==> config.mk <==
export PLATFORM = ihp-sg13g2
export DESIGN_NAME = seq_mult
export DESIGN_NICKNAME = d
export VERILOG_FILES = /design/src/rtl/mult_pkg.sv /design/src/rtl/rca_adder.sv /design/src/rtl/seq_mult.sv
export SDC_FILE = /design/constraint.sdc
export NUM_CORES = 1
export LEC_CHECK = 0
export BUFFER_PORTS_ARGS = -buffer_cell sg13g2_buf_2
export CORE_MARGIN = 24
export CORE_UTILIZATION = 52
export CTS_CLUSTER_DIAMETER = 200
export DETAILED_ROUTE_END_ITERATION = 10
export GPL_TIMING_DRIVEN = 0
export PLACE_DENSITY = 0.81
export SLEW_MARGIN = 20
export SYNTH_ARGS = -nofsm -noshare
export SYNTH_HDL_FRONTEND = slang
export SYNTH_SLANG_ARGS = --single-unit
export TNS_END_PERCENT = 5
==> constraint.sdc <==
create_clock -name clk -period 1.19 [get_ports clk]
set_input_delay 0.238 -clock clk [delete_from_list [all_inputs] [get_ports clk]]
set_output_delay 0.238 -clock clk [all_outputs]
set_load 0.005 [all_outputs]
==> src/rtl/mult_pkg.sv <==
// Shared types and limits for the sequential shift-add multiplier.
package mult_pkg;

  // Supported operand widths.
  localparam int WIDTH_MIN = 2;
  localparam int WIDTH_MAX = 32;

  // Controller states; 2'b11 is never entered and falls back to IDLE.
  typedef enum logic [1:0] {
    IDLE = 2'b00,
    RUN  = 2'b01,
    DONE = 2'b10
  } mult_state_t;

  // True when an operand width lies inside the supported range.
  function automatic bit width_ok(input int w);
    return (w >= WIDTH_MIN) && (w <= WIDTH_MAX);
  endfunction

endpackage

==> src/rtl/rca_adder.sv <==
// Ripple-carry adder assembled from single-bit full-adder cells.

module full_adder (
  input  logic a,
  input  logic b,
  input  logic cin,
  output logic sum,
  output logic cout
);

  // One bit of sum and carry.
  always_comb begin
    sum  = a ^ b ^ cin;
    cout = (a & b) | (a & cin) | (b & cin);
  end

endmodule

module rca_adder #(
  parameter int WIDTH = 4
) (
  input  logic [WIDTH-1:0] a,
  input  logic [WIDTH-1:0] b,
  input  logic             cin,
  output logic [WIDTH-1:0] sum,
  output logic             cout
);

  logic [WIDTH:0] carry;

  assign carry[0] = cin;
  assign cout     = carry[WIDTH];

  for (genvar i = 0; i < WIDTH; i++) begin : g_bit
    full_adder u_fa (
      .a   (a[i]),
      .b   (b[i]),
      .cin (carry[i]),
      .sum (sum[i]),
      .cout(carry[i+1])
    );
  end

endmodule

==> src/rtl/seq_mult.sv <==
// Multi-cycle shift-add multiplier: one partial-product row per clock through
// a single ripple-carry adder. Signed operations run on magnitudes and the
// sign is applied to the final product.
module seq_mult
  import mult_pkg::*;
#(
  parameter int WIDTH = 4
) (
  input  logic               clk,
  input  logic               rst,
  input  logic               in_valid,
  output logic               in_ready,
  input  logic [WIDTH-1:0]   a,
  input  logic [WIDTH-1:0]   b,
  input  logic               is_signed,
  output logic               out_valid,
  input  logic               out_ready,
  output logic [2*WIDTH-1:0] product,
  output logic               busy
);

  if (!width_ok(WIDTH)) begin : g_bad_width
    $error("seq_mult: WIDTH must lie between WIDTH_MIN and WIDTH_MAX");
  end

  localparam int CW = $clog2(WIDTH);
  localparam logic [CW-1:0]      LAST_COUNT = CW'(WIDTH - 1);
  localparam logic [CW-1:0]      CNT_ONE    = 1;
  localparam logic [WIDTH-1:0]   ONE_W      = 1;
  localparam logic [2*WIDTH-1:0] ONE_2W     = 1;

  mult_state_t state, state_next;

  logic [WIDTH-1:0]   mcand;
  logic [WIDTH-1:0]   mplr;
  logic [WIDTH-1:0]   acc_hi;
  logic [CW-1:0]      count;
  logic               neg;

  logic               accept;
  logic               step;
  logic               last;

  logic [WIDTH-1:0]   a_mag;
  logic [WIDTH-1:0]   b_mag;
  logic [WIDTH-1:0]   add_sum;
  logic               add_cout;
  logic [WIDTH:0]     row_sum;
  logic [WIDTH-1:0]   acc_next;
  logic [WIDTH-1:0]   mplr_next;
  logic [2*WIDTH-1:0] raw_prod;
  logic [2*WIDTH-1:0] final_prod;

  rca_adder #(.WIDTH(WIDTH)) u_add (
    .a   (acc_hi),
    .b   (mcand),
    .cin (1'b0),
    .sum (add_sum),
    .cout(add_cout)
  );

  // Operand magnitudes at accept time, and the shift-add row for this cycle.
  always_comb begin
    a_mag      = (is_signed && a[WIDTH-1]) ? (~a + ONE_W) : a;
    b_mag      = (is_signed && b[WIDTH-1]) ? (~b + ONE_W) : b;
    row_sum    = mplr[0] ? {add_cout, add_sum} : {1'b0, acc_hi};
    acc_next   = row_sum[WIDTH:1];
    mplr_next  = {row_sum[0], mplr[WIDTH-1:1]};
    raw_prod   = {acc_next, mplr_next};
    final_prod = neg ? (~raw_prod + ONE_2W) : raw_prod;
  end

  // Controller state register.
  always_ff @(posedge clk or posedge rst) begin
    if (rst) state <= IDLE;
    else     state <= state_next;
  end

  // Next-state decode and state-only outputs.
  always_comb begin
    state_next = IDLE;
    accept     = 1'b0;
    step       = 1'b0;
    last       = 1'b0;
    in_ready   = 1'b0;
    out_valid  = 1'b0;
    busy       = 1'b0;
    case (state)
      IDLE: begin
        in_ready   = 1'b1;
        accept     = in_valid;
        state_next = in_valid ? RUN : IDLE;
      end
      RUN: begin
        busy       = 1'b1;
        step       = 1'b1;
        last       = (count == LAST_COUNT);
        state_next = last ? DONE : RUN;
      end
      DONE: begin
        busy       = 1'b1;
        out_valid  = 1'b1;
        state_next = out_ready ? IDLE : DONE;
      end
      default: state_next = IDLE;
    endcase
  end

  // Datapath: load magnitudes on accept, shift-add in RUN, capture the result.
  always_ff @(posedge clk or posedge rst) begin
    if (rst) begin
      mcand   <= '0;
      mplr    <= '0;
      acc_hi  <= '0;
      count   <= '0;
      neg     <= 1'b0;
      product <= '0;
    end else if (accept) begin
      mcand  <= a_mag;
      mplr   <= b_mag;
      neg    <= is_signed & (a[WIDTH-1] ^ b[WIDTH-1]);
      acc_hi <= '0;
      count  <= '0;
    end else if (step) begin
      acc_hi <= acc_next;
      mplr   <= mplr_next;
      count  <= count + CNT_ONE;
      if (last) product <= final_prod;
    end
  end

endmodule
==> ihp-sg13g2_excerpts/config.mk <==
# Some lines of ihp-sg13g2/config.mk
# The design's config.mk overrides what is set with ?=.
export DONT_USE_CELLS += \
sg13g2_lgcp_1 \
sg13g2_sighold \
sg13g2_slgcp_1 \
sg13g2_dfrbp_2
export MIN_ROUTING_LAYER    ?= Metal2
export MAX_ROUTING_LAYER    ?= Metal5
==> ihp-sg13g2_excerpts/tech.lef <==
# Some lines of ihp-sg13g2/lef/sg13g2_tech.lef
LAYER Metal2
  TYPE ROUTING ;
  DIRECTION VERTICAL ;
  PITCH 0.48 ;
  WIDTH 0.20 ;
END Metal2
LAYER Metal3
  TYPE ROUTING ;
  DIRECTION HORIZONTAL ;
  PITCH 0.42 ;
  WIDTH 0.20 ;
END Metal3
LAYER Metal4
  TYPE ROUTING ;
  DIRECTION VERTICAL ;
  PITCH 0.48 ;
  WIDTH 0.20 ;
END Metal4
LAYER Metal5
  TYPE ROUTING ;
  DIRECTION HORIZONTAL ;
  PITCH 0.42 ;
  WIDTH 0.20 ;
END Metal5
# Some lines of ihp-sg13g2/lef/sg13g2_stdcell.lef
SITE CoreSite
  CLASS CORE ;
  SIZE 0.48 BY 3.78 ;
END CoreSite
==> ihp-sg13g2_excerpts/setRC.tcl <==
# Some lines of ihp-sg13g2/setRC.tcl
# Resistance in kohm and capacitance in pF, per um of wire. Final timing uses extracted values instead.
set_layer_rc -layer Metal2 -resistance 2.53519E-03 -capacitance 1.69121E-04
set_layer_rc -layer Metal3 -resistance 1.54329E-03 -capacitance 1.82832E-04
set_layer_rc -layer Metal4 -resistance 6.31424E-04 -capacitance 1.66454E-04
set_layer_rc -layer Metal5 -resistance 6.84051E-04 -capacitance 8.57431E-05
set_wire_rc -signal -resistance 2.07259E-03 -capacitance 1.73072E-04
set_wire_rc -clock -resistance 2.48603E-03 -capacitance 1.44812E-04
==> ihp-sg13g2_excerpts/cells.lib <==
/* Parts of the Liberty data used for synthesis and timing (excerpt, values as in the source). It
   holds, for a selection of cell families, the type with the most total area after synthesis of run
   1. It also covers part of the worst setup path after layout of run 1. Some of that path's arcs
   have their delay table, in full. Where several tables fit an arc's edges, the slowest sets its
   delay; tables that set no delay on this path are left out. Everything else is left out. */
/* ihp-sg13g2/lib/sg13g2_stdcell_typ_1p20V_25C.lib */
library (sg13g2_stdcell_typ_1p20V_25C) {
  delay_model : table_lookup;
  capacitive_load_unit (1,pf);
  leakage_power_unit : "1pW";
  time_unit : "1ns";
  voltage_unit : "1V";
  nom_temperature : 25;
  nom_voltage : 1.2;
  operating_conditions (sg13g2_stdcell_typ_1p20V_25C) {
    process : 1;
    temperature : 25;
    voltage : 1.2;
  }
  lu_table_template (TIMING_DELAY_7x7ds1) {
    variable_1 : input_net_transition;
    variable_2 : total_output_net_capacitance;
  }
  cell (sg13g2_a22oi_1) {
    area : 10.8486;
    cell_leakage_power : 138.865;
    pin (Y) {
      direction : "output";
      function : "!((A1*A2)+(B1*B2))";
      max_capacitance : 0.3;
    }
    pin (A1) {
      direction : "input";
      capacitance : 0.00310361;
    }
    pin (A2) {
      direction : "input";
      capacitance : 0.00309569;
    }
    pin (B1) {
      direction : "input";
      capacitance : 0.00303787;
    }
    pin (B2) {
      direction : "input";
      capacitance : 0.00301539;
    }
  }
  cell (sg13g2_dfrbpq_1) {
    area : 48.9888;
    cell_leakage_power : 510.516;
    pin (Q) {
      direction : "output";
      function : "IQ";
      max_capacitance : 0.3;
    }
    pin (CLK) {
      direction : "input";
      capacitance : 0.00276968;
    }
    pin (D) {
      direction : "input";
      capacitance : 0.00141962;
    }
    pin (RESET_B) {
      direction : "input";
      capacitance : 0.00508666;
    }
    ff (IQ,IQN) {
      clear : "RESET_B'";
      clocked_on : "CLK";
      next_state : "D";
    }
  }
  cell (sg13g2_dfrbpq_2) {
    area : 50.8032;
    pin (Q) {
      direction : "output";
      function : "IQ";
      max_capacitance : 0.6;
      timing () {
        related_pin : "CLK";
        timing_sense : non_unate;
        timing_type : rising_edge;
        cell_fall (TIMING_DELAY_7x7ds1) {
          index_1 ("0.0186, 0.0966, 0.174, 0.3294, 0.6408, 1.263, 2.5074");
          index_2 ("0.001, 0.0468, 0.078, 0.1296, 0.216, 0.36, 0.6");
          values ( \
            "0.166796, 0.229169, 0.264228, 0.321604, 0.417295, 0.576601, 0.841756", \
            "0.204373, 0.266674, 0.301771, 0.359087, 0.454836, 0.614001, 0.879566", \
            "0.229688, 0.291984, 0.327085, 0.384473, 0.480137, 0.639458, 0.904642", \
            "0.266348, 0.328652, 0.363775, 0.42114, 0.516847, 0.676008, 0.941281", \
            "0.317347, 0.379652, 0.414753, 0.472102, 0.567793, 0.727, 0.992259", \
            "0.386113, 0.448498, 0.483598, 0.540978, 0.636648, 0.795895, 1.06114", \
            "0.47277, 0.535037, 0.570129, 0.627507, 0.723248, 0.882508, 1.14765" \
          );
        }
      }
    }
    pin (CLK) {
      direction : "input";
      capacitance : 0.00277906;
    }
    pin (D) {
      direction : "input";
      capacitance : 0.00142328;
    }
    pin (RESET_B) {
      direction : "input";
      capacitance : 0.00513072;
    }
    ff (IQ,IQN) {
      clear : "RESET_B'";
      clocked_on : "CLK";
      next_state : "D";
    }
  }
  cell (sg13g2_mux2_1) {
    area : 18.144;
    pin (X) {
      direction : "output";
      function : "(!S*A0)+(S*A1)";
      max_capacitance : 0.3;
      timing () {
        related_pin : "S";
        timing_sense : negative_unate;
        timing_type : combinational;
        when : "(A0 * !A1)";
        cell_fall (TIMING_DELAY_7x7ds1) {
          index_1 ("0.0186, 0.0966, 0.174, 0.3294, 0.6408, 1.263, 2.5074");
          index_2 ("0.001, 0.0234, 0.039, 0.0648, 0.108, 0.18, 0.3");
          values ( \
            "0.138607, 0.204684, 0.240811, 0.299048, 0.395457, 0.555442, 0.821987", \
            "0.171992, 0.237997, 0.274246, 0.332492, 0.428918, 0.58914, 0.855724", \
            "0.193266, 0.259153, 0.295551, 0.353757, 0.450214, 0.610351, 0.876965", \
            "0.223782, 0.289763, 0.326061, 0.384371, 0.480781, 0.640974, 0.90745", \
            "0.268417, 0.334422, 0.370815, 0.429111, 0.525507, 0.685743, 0.952196", \
            "0.330238, 0.396961, 0.433315, 0.491585, 0.588106, 0.748273, 1.01484", \
            "0.412935, 0.481315, 0.517845, 0.576458, 0.672935, 0.833431, 1.0999" \
          );
        }
      }
    }
    pin (A0) {
      direction : "input";
      capacitance : 0.00278055;
    }
    pin (A1) {
      direction : "input";
      capacitance : 0.00288461;
    }
    pin (S) {
      direction : "input";
      capacitance : 0.00505031;
    }
  }
  cell (sg13g2_nand2_1) {
    area : 7.2576;
    cell_leakage_power : 81.2456;
    pin (Y) {
      direction : "output";
      function : "!(A*B)";
      max_capacitance : 0.3;
    }
    pin (A) {
      direction : "input";
      capacitance : 0.00288593;
    }
    pin (B) {
      direction : "input";
      capacitance : 0.00297812;
    }
  }
  cell (sg13g2_o21ai_1) {
    area : 9.072;
    cell_leakage_power : 126.64;
    pin (Y) {
      direction : "output";
      function : "!((A1+A2)*B1)";
      max_capacitance : 0.3;
    }
    pin (A1) {
      direction : "input";
      capacitance : 0.00337155;
    }
    pin (A2) {
      direction : "input";
      capacitance : 0.0033406;
    }
    pin (B1) {
      direction : "input";
      capacitance : 0.00320963;
    }
  }
  cell (sg13g2_xnor2_1) {
    area : 14.5152;
    cell_leakage_power : 194.767;
    pin (Y) {
      direction : "output";
      function : "!(A^B)";
      max_capacitance : 0.3;
    }
    pin (A) {
      direction : "input";
      capacitance : 0.00562179;
    }
    pin (B) {
      direction : "input";
      capacitance : 0.00508831;
    }
  }
}
The excerpt's cells in the synthesized netlist of run 1
{ "synth_cells_by_type": {"columns": ["cell_type", "count", "area_um2"], "rows": [
  ["dfrbpq_1", 25, 1224.7],
  ["o21ai_1", 28, 254.0],
  ["nand2_1", 26, 188.7],
  ["xnor2_1", 10, 145.2],
  ["a22oi_1", 9, 97.6],
  ["mux2_1", 5, 90.7],
  ["other types (20)", 77, 753.0],
  ["total", 180, 2753.9]
]} }

Cell delays on the worst setup path of the routed design of run 1
Loads are pin plus wire capacitance. Wire resistance can move a delay away from a plain table lookup.
{ "layout_launch": {"path_kind": "register -> register", "launch_clock_arrival_ns": 0.1902} }
{ "layout_arcs": {"columns": ["cell_type", "pins", "edge_in_out", "input_wire_delay_ns", "input_transition_ns", "fanout", "load_cap_pF", "arc_delay_ns"], "rows": [
  ["dfrbpq_2", "CLK to Q", "rise to fall", 0.0000, 0.0444, 6, 0.0300, 0.2184],
  ["a22oi_1", "B2 to Y", "fall to rise", 0.0006, 0.0586, 3, 0.0140, 0.1423],
  ["or2_1", "B to X", "rise to rise", 0.0002, 0.1516, 2, 0.0119, 0.1340],
  ["mux2_1", "S to X", "rise to fall", 0.0001, 0.0593, 2, 0.0083, 0.1775],
  ["a221oi_1", "A1 to Y", "fall to rise", 0.0001, 0.0495, 2, 0.0102, 0.2004],
  ["a21oi_1", "A2 to Y", "rise to fall", 0.0002, 0.1883, 1, 0.0058, 0.1196],
  ["xnor2_1", "B to Y", "fall to fall", 0.0000, 0.0796, 1, 0.0038, 0.1087],
  ["mux2_1", "A0 to X", "fall to fall", 0.0000, 0.0454, 1, 0.0023, 0.1122]
]} }
{ "layout_path_end": {"arrival_ns": 1.4046, "t_required_ns": 1.2688, "path_slack_ns": -0.1358} }

==> results.sh, run 1 <==
export IMPL_status="complete, but fails checks"
export IMPL_violations="setup timing"
export IMPL_skew_ns=0.004228
export IMPL_ff_latch_area_um2=1234
export IMPL_min_period_ns=1.326
export IMPL_p_leak_nw=121.6
export IMPL_postSynthAreaPerCell_um2=15.30
export IMPL_wire_per_inst_um=23.54
export IMPL_well_tap_count=0
export IMPL_p_total_w=0.003656
export IMPL_slew_headroom_pct=90.13
export IMPL_dp_slack_ns=-0.2457
export IMPL_worst_pin_slew_ns=0.2474
export IMPL_clkLatencyLatePin_ns=0.19
export IMPL_synth_distinct_cells=26
export IMPL_critical_path_depth=7
export IMPL_vias_per_cell=6.235
export IMPL_path_clk_slew_ns=0.05
export IMPL_gp_congestion=0.4956
export IMPL_core_area_um2=4932
export IMPL_start_kind="register"
export IMPL_die_w_um=120.8
export IMPL_drt_iter0_markers=105
export IMPL_grt_pass1_wl_mm=8.460
export IMPL_path_class="register to register"
export IMPL_ys_seq_area_share_pct=44.47
export IMPL_path_common_cell="mux2_1"
export IMPL_antenna_found_initial=0
export IMPL_numCtsBuffers=5
export IMPL_hold_path_cell_count=2
export IMPL_yosys_top_cells_count="28 x o21ai_1, 26 x nand2_1, 25 x dfrbpq_1"
export IMPL_final_area_um2=3302
export IMPL_fin_cells=238
export IMPL_fmax_mhz=754.2
export IMPL_tritoncts="built"
export IMPL_synth_top_area_share_pct=44.47
export IMPL_ys_flop_type="dfrbpq_1"
export IMPL_finalHoldViolCount=0
export IMPL_post_route_period_util_pct=111.4
export IMPL_num_vias=1484
export IMPL_cap_violations=0
export IMPL_cts_root_buf="buf_4"
export IMPL_die_height_um=120.8
export IMPL_place_area_um2=3035
export IMPL_cts_num_sinks=25
export IMPL_wirelength_mm=5.603
export IMPL_syn2layout_area_growth_pct=19.89
export IMPL_ys_ff_latch=25
export IMPL_critical_path_top_delay_family="compound AO/OA/AOI/OAI gates"
export IMPL_ioPinCount=24
export IMPL_hpwl_mm=4.111
export IMPL_portBuffers=23
export IMPL_path_buf_inv=0
export IMPL_rsz0062_at_grt="yes"
export IMPL_synth_nets=193
export IMPL_row_count=18
export IMPL_cts_path_max_buffers=2
export IMPL_setup_viol=2
export IMPL_grt_remaining_overflow=0
export IMPL_cp_max_fo=6
export IMPL_drc=0
export IMPL_reg2regPathDepth=7
export IMPL_syn_cell_area_um2=2754
export IMPL_grt_pass1_vias=1392
export IMPL_grtUsageTotal_pct=5.213
export IMPL_nNetsFinal=250
export IMPL_end_kind="register"
export IMPL_dp_cells=213
export IMPL_ys_warn_count=1
export IMPL_path_cells="a22oi_1 > or2_1 > mux2_1 > a221oi_1 > a21oi_1 > xnor2_1 > mux2_1"
export IMPL_grt_max_degree=9
export IMPL_drtPass1Iterations=4
export IMPL_critPathArrivalTime_ns=1.40
export IMPL_yosysMostFrequentCell="o21ai_1"
export IMPL_maxSlewViolCount=0
export IMPL_fillers=239
export IMPL_syn_inst=180
export IMPL_powerDensity_nw_per_um2=1107
export IMPL_cp_required_ns=1.27
export IMPL_multiInputGateArea_um2=1415
export IMPL_synth_top_cell_by_area="dfrbpq_1"
export IMPL_h_tree_depth=2
export IMPL_ir_drop_mv=9.272
export IMPL_setup_ws_ns=-0.1358
export IMPL_ant_nets=0
export IMPL_slowest_delay_ns=0.22
export IMPL_final_layout_size_suffix_gt1_share_pct=21.85
export IMPL_fp_dieArea_um2=14590
export IMPL_critical_path_slowest_cell="dfrbpq_2"
export IMPL_drv_fanout=0
export IMPL_fin_hold_ws_ns=0.1795
export IMPL_start_util_pct=55.85
export IMPL_antenna_cells=0
export IMPL_ys_top_cells_by_area="dfrbpq_1 44%, o21ai_1 9.2%, nand2_1 6.9%"
export IMPL_worstHoldPathType="input port to register"
==> cells by family (layout without fill, tap and decap cells) <==
group	after synthesis	after routing	synth area share, %
buffers and inverters	19	77	5.732
AND/OR/NAND/NOR	68	68	20.69
multiplexers	6	6	4.019
AO/OA/AOI/OAI	46	46	16.66
flip-flops	25	25	44.47
XOR/XNOR	16	16	8.433
==> stage by stage <==
stage / TNS [ns] / utilization (%)
finish: -0.2393 / 66.96
global route: -0.5786 / 66.96
CTS: -0.2708 / 64.50
detailed placement: -0.4854 / 61.55
global placement: -0.2320 / 60.08
floorplan: -0.06876 / -
==> per-layer routing <==
metal,routed length (µm),global-route usage (%)
Metal3,2282,7.446
Metal4,350,0
Metal2,2970,14.23
Metal5,0,0
==> registers in the layout, summed over array words and instances (netlist names) <==
signal   flops
neg          1
count        2
mcand        4
mplr         4
product      8
acc_hi       4
state        2
==> final timing paths <==
path / start / endpoint / slack, ns
max: acc_hi[1] / product[7] / -0.14
min: out_ready / state[1] / 0.18
max reg2reg: acc_hi[1] / product[7] / -0.14
min reg2reg: product[4] / product[4] / 0.29
max in group asynchronous: rst / acc_hi[0] / 0.54
min in group asynchronous: rst / mplr[2] / 0.51
==> cell usage in the layout, fill, tap and decap left out, drive strengths merged <==
cell type and instances:
buf 62, xor2 6, nand2b 4, nand2 26
a221oi 2, o21ai 28, a22oi 9, nand3 10
a21o 4, and2 4, or2 4, inv 15
dfrbpq 25, a21oi 3, nor4 1, nor2b 4
mux2 6, xnor2 10, nor2 8, nand3b 3
nor3 4
==> report_power, final <==
group	total, W	internal (W)	switching, W
Combinational	0.00143	0.000691	0.000744
Sequential	0.00187	0.00163	0.000243
Clock	0.000346	0.000163	0.000183
Total	0.00366	0.00249	0.00117
==> what timing repair did <==
action,CTS,global route
setup buffers,7,14
hold buffers,0,0
endpoints found under the setup margin,4,14
hold endpoints to repair,0,0
gates resized for setup,10,13
pin swaps,6,7
==> final cells by class <==
| class | instances | share of cell area, % |
|---|---|---|
| Buffer | 4 | 0.9341 |
| Clock buffer | 5 | 2.198 |
| Clock inverter | 3 | 0.4945 |
| Inverter | 12 | 2.033 |
| Multi-Input combinational cell | 136 | 42.86 |
| Sequential cell | 25 | 37.36 |
| Timing Repair Buffer | 53 | 14.12 |
Note: power is estimated with default switching activity, not from simulation.
==> run 2: changes to the inputs <==
--- a/config.mk
+++ b/config.mk
@@ -5,7 +5,7 @@
 export SDC_FILE = /design/constraint.sdc
 export NUM_CORES = 1
 export LEC_CHECK = 0
-export BUFFER_PORTS_ARGS = -buffer_cell sg13g2_buf_2
+export BUFFER_PORTS_ARGS = -buffer_cell sg13g2_buf_4
 export CORE_MARGIN = 24
 export CORE_UTILIZATION = 52
 export CTS_CLUSTER_DIAMETER = 200
==> run 2 against run 1 <==
Compared with the run above: sequential share of layout area decreased by 1.1 points; register-to-register slack improved by 0.02 ns; worst hold slack improved by 0.022 ns; via count decreased by 2.3%; the run still ends with setup timing unresolved; critical endpoint unchanged.
==> results.sh, run 2 (synthesized netlist as in run 1, its figures left out) <==
export IMPL_status="complete, but fails checks"
export IMPL_violations="setup timing"
export IMPL_fp_dieArea_um2=14590
export IMPL_numCtsBuffers=5
export IMPL_worstHoldPathType="input port to register"
export IMPL_critical_path_top_delay_family="compound AO/OA/AOI/OAI gates"
export IMPL_critical_path_slowest_cell="dfrbpq_2"
export IMPL_post_route_period_util_pct=109.9
export IMPL_nNetsFinal=247
export IMPL_path_clk_slew_ns=0.05
export IMPL_portBuffers=23
export IMPL_end_kind="register"
export IMPL_mostFrequentLayoutCells="29 x buf_4, 28 x o21ai_1, 25 x buf_1"
export IMPL_cts_num_sinks=25
export IMPL_drt_iter0_markers=114
export IMPL_path_class="register to register"
export IMPL_grt_remaining_overflow=0
export IMPL_largest_reg_flops=8
export IMPL_clkLatencyLatePin_ns=0.20
export IMPL_grtUsageTotal_pct=5.221
export IMPL_cts_root_buf="buf_4"
export IMPL_wirelength_mm=5.511
export IMPL_worst_pin_slew_ns=0.2357
export IMPL_num_vias=1450
export IMPL_well_tap_count=0
export IMPL_fillers=233
export IMPL_grt_pass1_vias=1413
export IMPL_min_period_ns=1.308
export IMPL_top_register="product"
export IMPL_die_height_um=120.8
export IMPL_ff_latch_area_um2=1237
export IMPL_vias_per_cell=6.170
export IMPL_slowest_delay_ns=0.23
export IMPL_regToRegSetupSlack_ns=-0.12
export IMPL_p_leak_nw=119.5
export IMPL_wire_per_inst_um=23.45
export IMPL_slew_headroom_pct=90.60
export IMPL_antenna_found_initial=0
export IMPL_path_buf_inv=0
export IMPL_start_kind="register"
export IMPL_multiInputGateArea_um2=1410
export IMPL_ant_nets=0
export IMPL_cap_violations=0
export IMPL_rsz0062_at_grt="yes"
export IMPL_drtPass1Iterations=4
export IMPL_ioPinCount=24
export IMPL_core_area_um2=4932
export IMPL_cp_required_ns=1.27
export IMPL_drv_fanout=0
export IMPL_start_util_pct=55.85
export IMPL_h_tree_depth=2
export IMPL_ir_drop_mv=8.267
export IMPL_grt_pass1_wl_mm=8.618
export IMPL_setup_viol=3
export IMPL_maxSlewViolCount=0
export IMPL_setup_ws_ns=-0.1179
export IMPL_path_cells="nor2_2 > or2_1 > mux2_1 > a221oi_1 > a21oi_1 > xnor2_1 > mux2_1"
export IMPL_path_common_cell="mux2_1"
export IMPL_die_w_um=120.8
export IMPL_drc=0
export IMPL_finalHoldViolCount=0
export IMPL_cts_hold_buf=0
export IMPL_dp_slack_ns=-0.2612
export IMPL_tritoncts="built"
export IMPL_cp_max_fo=8
export IMPL_antenna_cells=0
export IMPL_final_common_cell="buf_4"
export IMPL_cts_path_max_buffers=2
export IMPL_row_count=18
export IMPL_gp_congestion=0.4908
export IMPL_skew_ns=0.004942
export IMPL_grt_max_degree=9
export IMPL_fmax_mhz=764.6
export IMPL_powerDensity_nw_per_um2=1091
export IMPL_final_layout_size_suffix_gt1_share_pct=22.98
export IMPL_critPathArrivalTime_ns=1.39
export IMPL_syn2layout_area_growth_pct=23.98
export IMPL_hpwl_mm=4.031
export IMPL_fin_hold_ws_ns=0.2017
## run 2: cell types whose count changed in the layout (fill, tap and decap cells not counted), sizes merged
cell / before / now
buf: 62 / 59
## run 2: timing repair
item                       4_1_cts  5_1_grt
resized for setup               13       13
gates cloned                     0        0
pin swaps                        7       10
setup endpoints to repair        4       12
setup buffers                   10        8
## run 2: area by class of cell
cell class	count	share of cell area [%]
multi-input combinational	136	41.29
sequential	25	36.24
timing repair buffer	50	17.00
clock buffer	5	2.125
inverter	12	1.966
buffer	4	0.9033
clock inverter	3	0.4782
## run 2: worst paths after layout
path                            start    endpoint  cells after the start
setup / recovery            acc_hi[1]  product[7]                      7
hold / removal              out_ready    state[1]                      2
setup reg to reg            acc_hi[1]  product[7]                      7
hold reg to reg            product[1]  product[1]                      2
max in group asynchronous         rst  product[4]                      4
min in group asynchronous         rst    state[0]                      3
## run 2: layer usage
metal | routed length (µm) | global-route usage [%] | part of all wire, %
Metal2 | 2900 | 13.94 | 53
Metal3 | 2265 | 7.696 | 41
Metal4 | 345 | 0 | 6.3
Metal5 | 0 | 0 | 0
## run 2: where the power goes
part,internal [W],switching (W)
Combinational,0.000757,0.000716
Clock,0.000163,0.000189
Sequential,0.00164,0.000262
Total,0.00256,0.00117
## run 2: metrics by stage
stage / instances / utilization (%) / total power (W) / cell area, µm² / TNS, ns
5_1_grt: 235 / 69.24 / 0.003950 / 3415 / -0.4765
2_1_floorplan: 180 / - / 0.002724 / 2754 / -0.06876
3_3_place_gp: 203 / 62.62 / 0.003111 / 3088 / -0.2309
6_report: 235 / 69.24 / 0.003724 / 3415 / -0.2539
3_5_place_dp: 212 / 63.94 / 0.003215 / 3153 / -0.5207
4_1_cts: 229 / 67.59 / 0.003633 / 3333 / -0.2063
==> run 3: changes to the inputs <==
--- a/config.mk
+++ b/config.mk
@@ -7,11 +7,11 @@
 export LEC_CHECK = 0
 export BUFFER_PORTS_ARGS = -buffer_cell sg13g2_buf_4
 export CORE_MARGIN = 24
-export CORE_UTILIZATION = 52
+export CORE_UTILIZATION = 45
 export CTS_CLUSTER_DIAMETER = 200
 export DETAILED_ROUTE_END_ITERATION = 10
 export GPL_TIMING_DRIVEN = 0
-export PLACE_DENSITY = 0.81
+export PLACE_DENSITY = 0.69
 export SLEW_MARGIN = 20
 export SYNTH_ARGS = -nofsm -noshare
 export SYNTH_HDL_FRONTEND = slang
==> constraint.sdc (replaced) <==
create_clock -name clk -period 1.6 [get_ports clk]
set_input_delay 0.32 -clock clk [delete_from_list [all_inputs] [get_ports clk]]
set_output_delay 0.32 -clock clk [all_outputs]
set_load 0.005 [all_outputs]
==> run 3 against run 2 <==
Compared with the run above: the run now ends clean; combinational power shrank 31%; critical endpoint unchanged; setup slack gained 0.26 ns; sequential power is 28% lower; count of clock-buffer cells in the layout is the same; first-iteration DRC count down 68%; sequential share of layout area grew 1.5 points.
==> results.sh, run 3 (synthesized netlist as in run 1, its figures left out) <==
export IMPL_min_period_ns=1.458
export IMPL_fmax_mhz=685.9
export IMPL_antenna_cells=0
export IMPL_wirelength_mm=5.010
export IMPL_drv_fanout=0
export IMPL_cts_num_sinks=25
export IMPL_slowest_delay_ns=0.23
export IMPL_finalHoldViolCount=0
export IMPL_cap_violations=0
export IMPL_regToRegSetupSlack_ns=0.14
export IMPL_start_kind="register"
export IMPL_nNetsFinal=232
export IMPL_holdPathEnd="state[1]"
export IMPL_clkLatencyLatePin_ns=0.20
export IMPL_finalSetupTns_ns=0
export IMPL_setup_viol=0
export IMPL_internal_power_w=0.001832
export IMPL_cp_required_ns=1.68
export IMPL_r2r_start="mplr[0]"
export IMPL_vias_per_cell=6.227
export IMPL_antenna_found_initial=0
export IMPL_drtPass1Iterations=4
export IMPL_top_layer="Metal4"
export IMPL_grtUsageTotal_pct=4.593
export IMPL_drc=0
export IMPL_switching_share_pct=30.47
export IMPL_gp_congestion=0.4764
export IMPL_multiInputGateArea_um2=1372
export IMPL_path_clk_slew_ns=0.05
export IMPL_hpwl_mm=4.048
export IMPL_h_tree_depth=2
export IMPL_post_cts_resized=0
export IMPL_numCtsBuffers=5
export IMPL_start_util_pct=46.85
export IMPL_die_w_um=126.2
export IMPL_fp_dieArea_um2=15940
export IMPL_critical_path_slowest_cell="a221oi_1"
export IMPL_pwr_share_comb_pct=38.5
export IMPL_largest_reg_flops=8
export IMPL_powerDensity_nw_per_um2=812.6
export IMPL_tritoncts="built"
export IMPL_p_sw_w=0.0008027
export IMPL_top_register="product"
export IMPL_p_clk_share_pct=9.7
export IMPL_row_count=20
export IMPL_ff_latch_area_um2=1225
export IMPL_critPathArrivalTime_ns=1.54
export IMPL_grt_pass1_wl_mm=8.236
export IMPL_hold_path_cell_count=2
export IMPL_well_tap_count=0
export IMPL_cp_max_fo=8
export IMPL_drt_metal2_wl_mm=2.730
export IMPL_wl_metal4_um=93
export IMPL_worstHoldPathType="input port to register"
export IMPL_slew_headroom_pct=90.71
export IMPL_p_leak_nw=183.9
export IMPL_worst_pin_slew_ns=0.2330
export IMPL_mostFrequentLayoutCells="29 x buf_4, 28 x o21ai_1, 26 x nand2_1"
export IMPL_grt_max_degree=9
export IMPL_syn2layout_area_growth_pct=17.72
export IMPL_final_common_cell="buf_4"
export IMPL_post_route_period_util_pct=91.12
export IMPL_path_cells="buf_4 > buf_1 > inv_1 > nor3_1 > nor2_1 > a221oi_1 > a21oi_1 > xnor2_1 > mux2_1"
export IMPL_wl_metal3_mm=2.186
export IMPL_cts_hold_buf=0
export IMPL_grt_remaining_overflow=0
export IMPL_ant_nets=0
export IMPL_end_kind="register"
export IMPL_startpoint="mplr[0]"
export IMPL_ioPinCount=24
export IMPL_wire_per_inst_um=22.77
export IMPL_ir_drop_mv=6.572
export IMPL_maxSlewViolCount=0
export IMPL_min_delay_start="out_ready"
export IMPL_num_vias=1370
export IMPL_cts_path_max_buffers=2
export IMPL_drt_iter0_markers=37
export IMPL_timing_rr_end="product[7]"
export IMPL_fin_util_pct=55.15
export IMPL_skew_ns=0.003040
export IMPL_p_seq_share_pct=51.8
export IMPL_cts_root_buf="buf_4"
export IMPL_core_area_um2=5879
export IMPL_final_layout_size_suffix_gt1_share_pct=15.45
export IMPL_path_class="register to register"
export IMPL_rsz0062_at_grt="no"
export IMPL_reg2regPathDepth=9
export IMPL_fillers=333
export IMPL_post_cts_setup_buffer_count=0
export IMPL_portBuffers=23
export IMPL_status="complete, no violations"
export IMPL_die_height_um=126.2
export IMPL_grt_pass1_vias=1389
run 3: how the worst max path moves through the flow:
stage / endpoint / slack, ns / cells after the start
finish: product[7] / 0.14 / 9
global route: product[7] / 0.02 / 8
detailed placement: product[7] / 0.16 / 9
CTS: product[7] / 0.14 / 9
floorplan: product[7] / 0.34 / 8
global placement: product[7] / 0.23 / 8
run 3: power groups by stage:
| stage | clock network [W] | registers, W | logic, W |
|---|---|---|---|
| 2_1_floorplan | 0 | 0.00133 | 0.000696 |
| 3_3_place_gp | 0 | 0.00137 | 0.000969 |
| 3_5_place_dp | 0 | 0.00138 | 0.00101 |
| 4_1_cts | 0.000263 | 0.00137 | 0.00102 |
| 5_1_grt | 0.000288 | 0.00139 | 0.00114 |
| 6_report | 0.000256 | 0.00136 | 0.00102 |
run 3: metrics by stage:
| step | total power [W] | setup slack (ns) | hold slack [ns] | std cells | area (µm²) |
|---|---|---|---|---|---|
| final | 0.002635 | 0.1420 | 0.2769 | 220 | 3242 |
| after global routing | 0.002818 | 0.02110 | 0.2585 | 220 | 3242 |
| after CTS | 0.002649 | 0.1379 | 0.2728 | 220 | 3242 |
| after detailed placement | 0.002390 | 0.1599 | 0.2817 | 212 | 3153 |
| after global placement | 0.002334 | 0.2337 | 0.2746 | 203 | 3088 |
| after floorplan | 0.002026 | 0.3412 | 0.2699 | 180 | 2754 |
run 3: layout make-up:
type                       count  area share, %
inverter                      12          2.015
clock buffer                   5          2.238
buffer                         7          2.854
timing repair buffer          32          12.31
sequential                    25          37.77
clock inverter                 3         0.5036
multi-input combinational    136          42.31
run 3: per-layer routing:
metal	up-vias	global-route usage, %
Metal5	-	0
Metal4	0	0
Metal3	29	7.395
Metal2	630	11.45
Metal1	711	-
run 3: worst max-delay path: cells and delay by family, from the launching register on:
kind	cells	cell delay, ns
flip-flops	1	0.18
multiplexers	1	0.11
XOR/XNOR	1	0.11
buffers and inverters	3	0.39
AND/OR/NAND/NOR	2	0.20
AO/OA/AOI/OAI	2	0.35
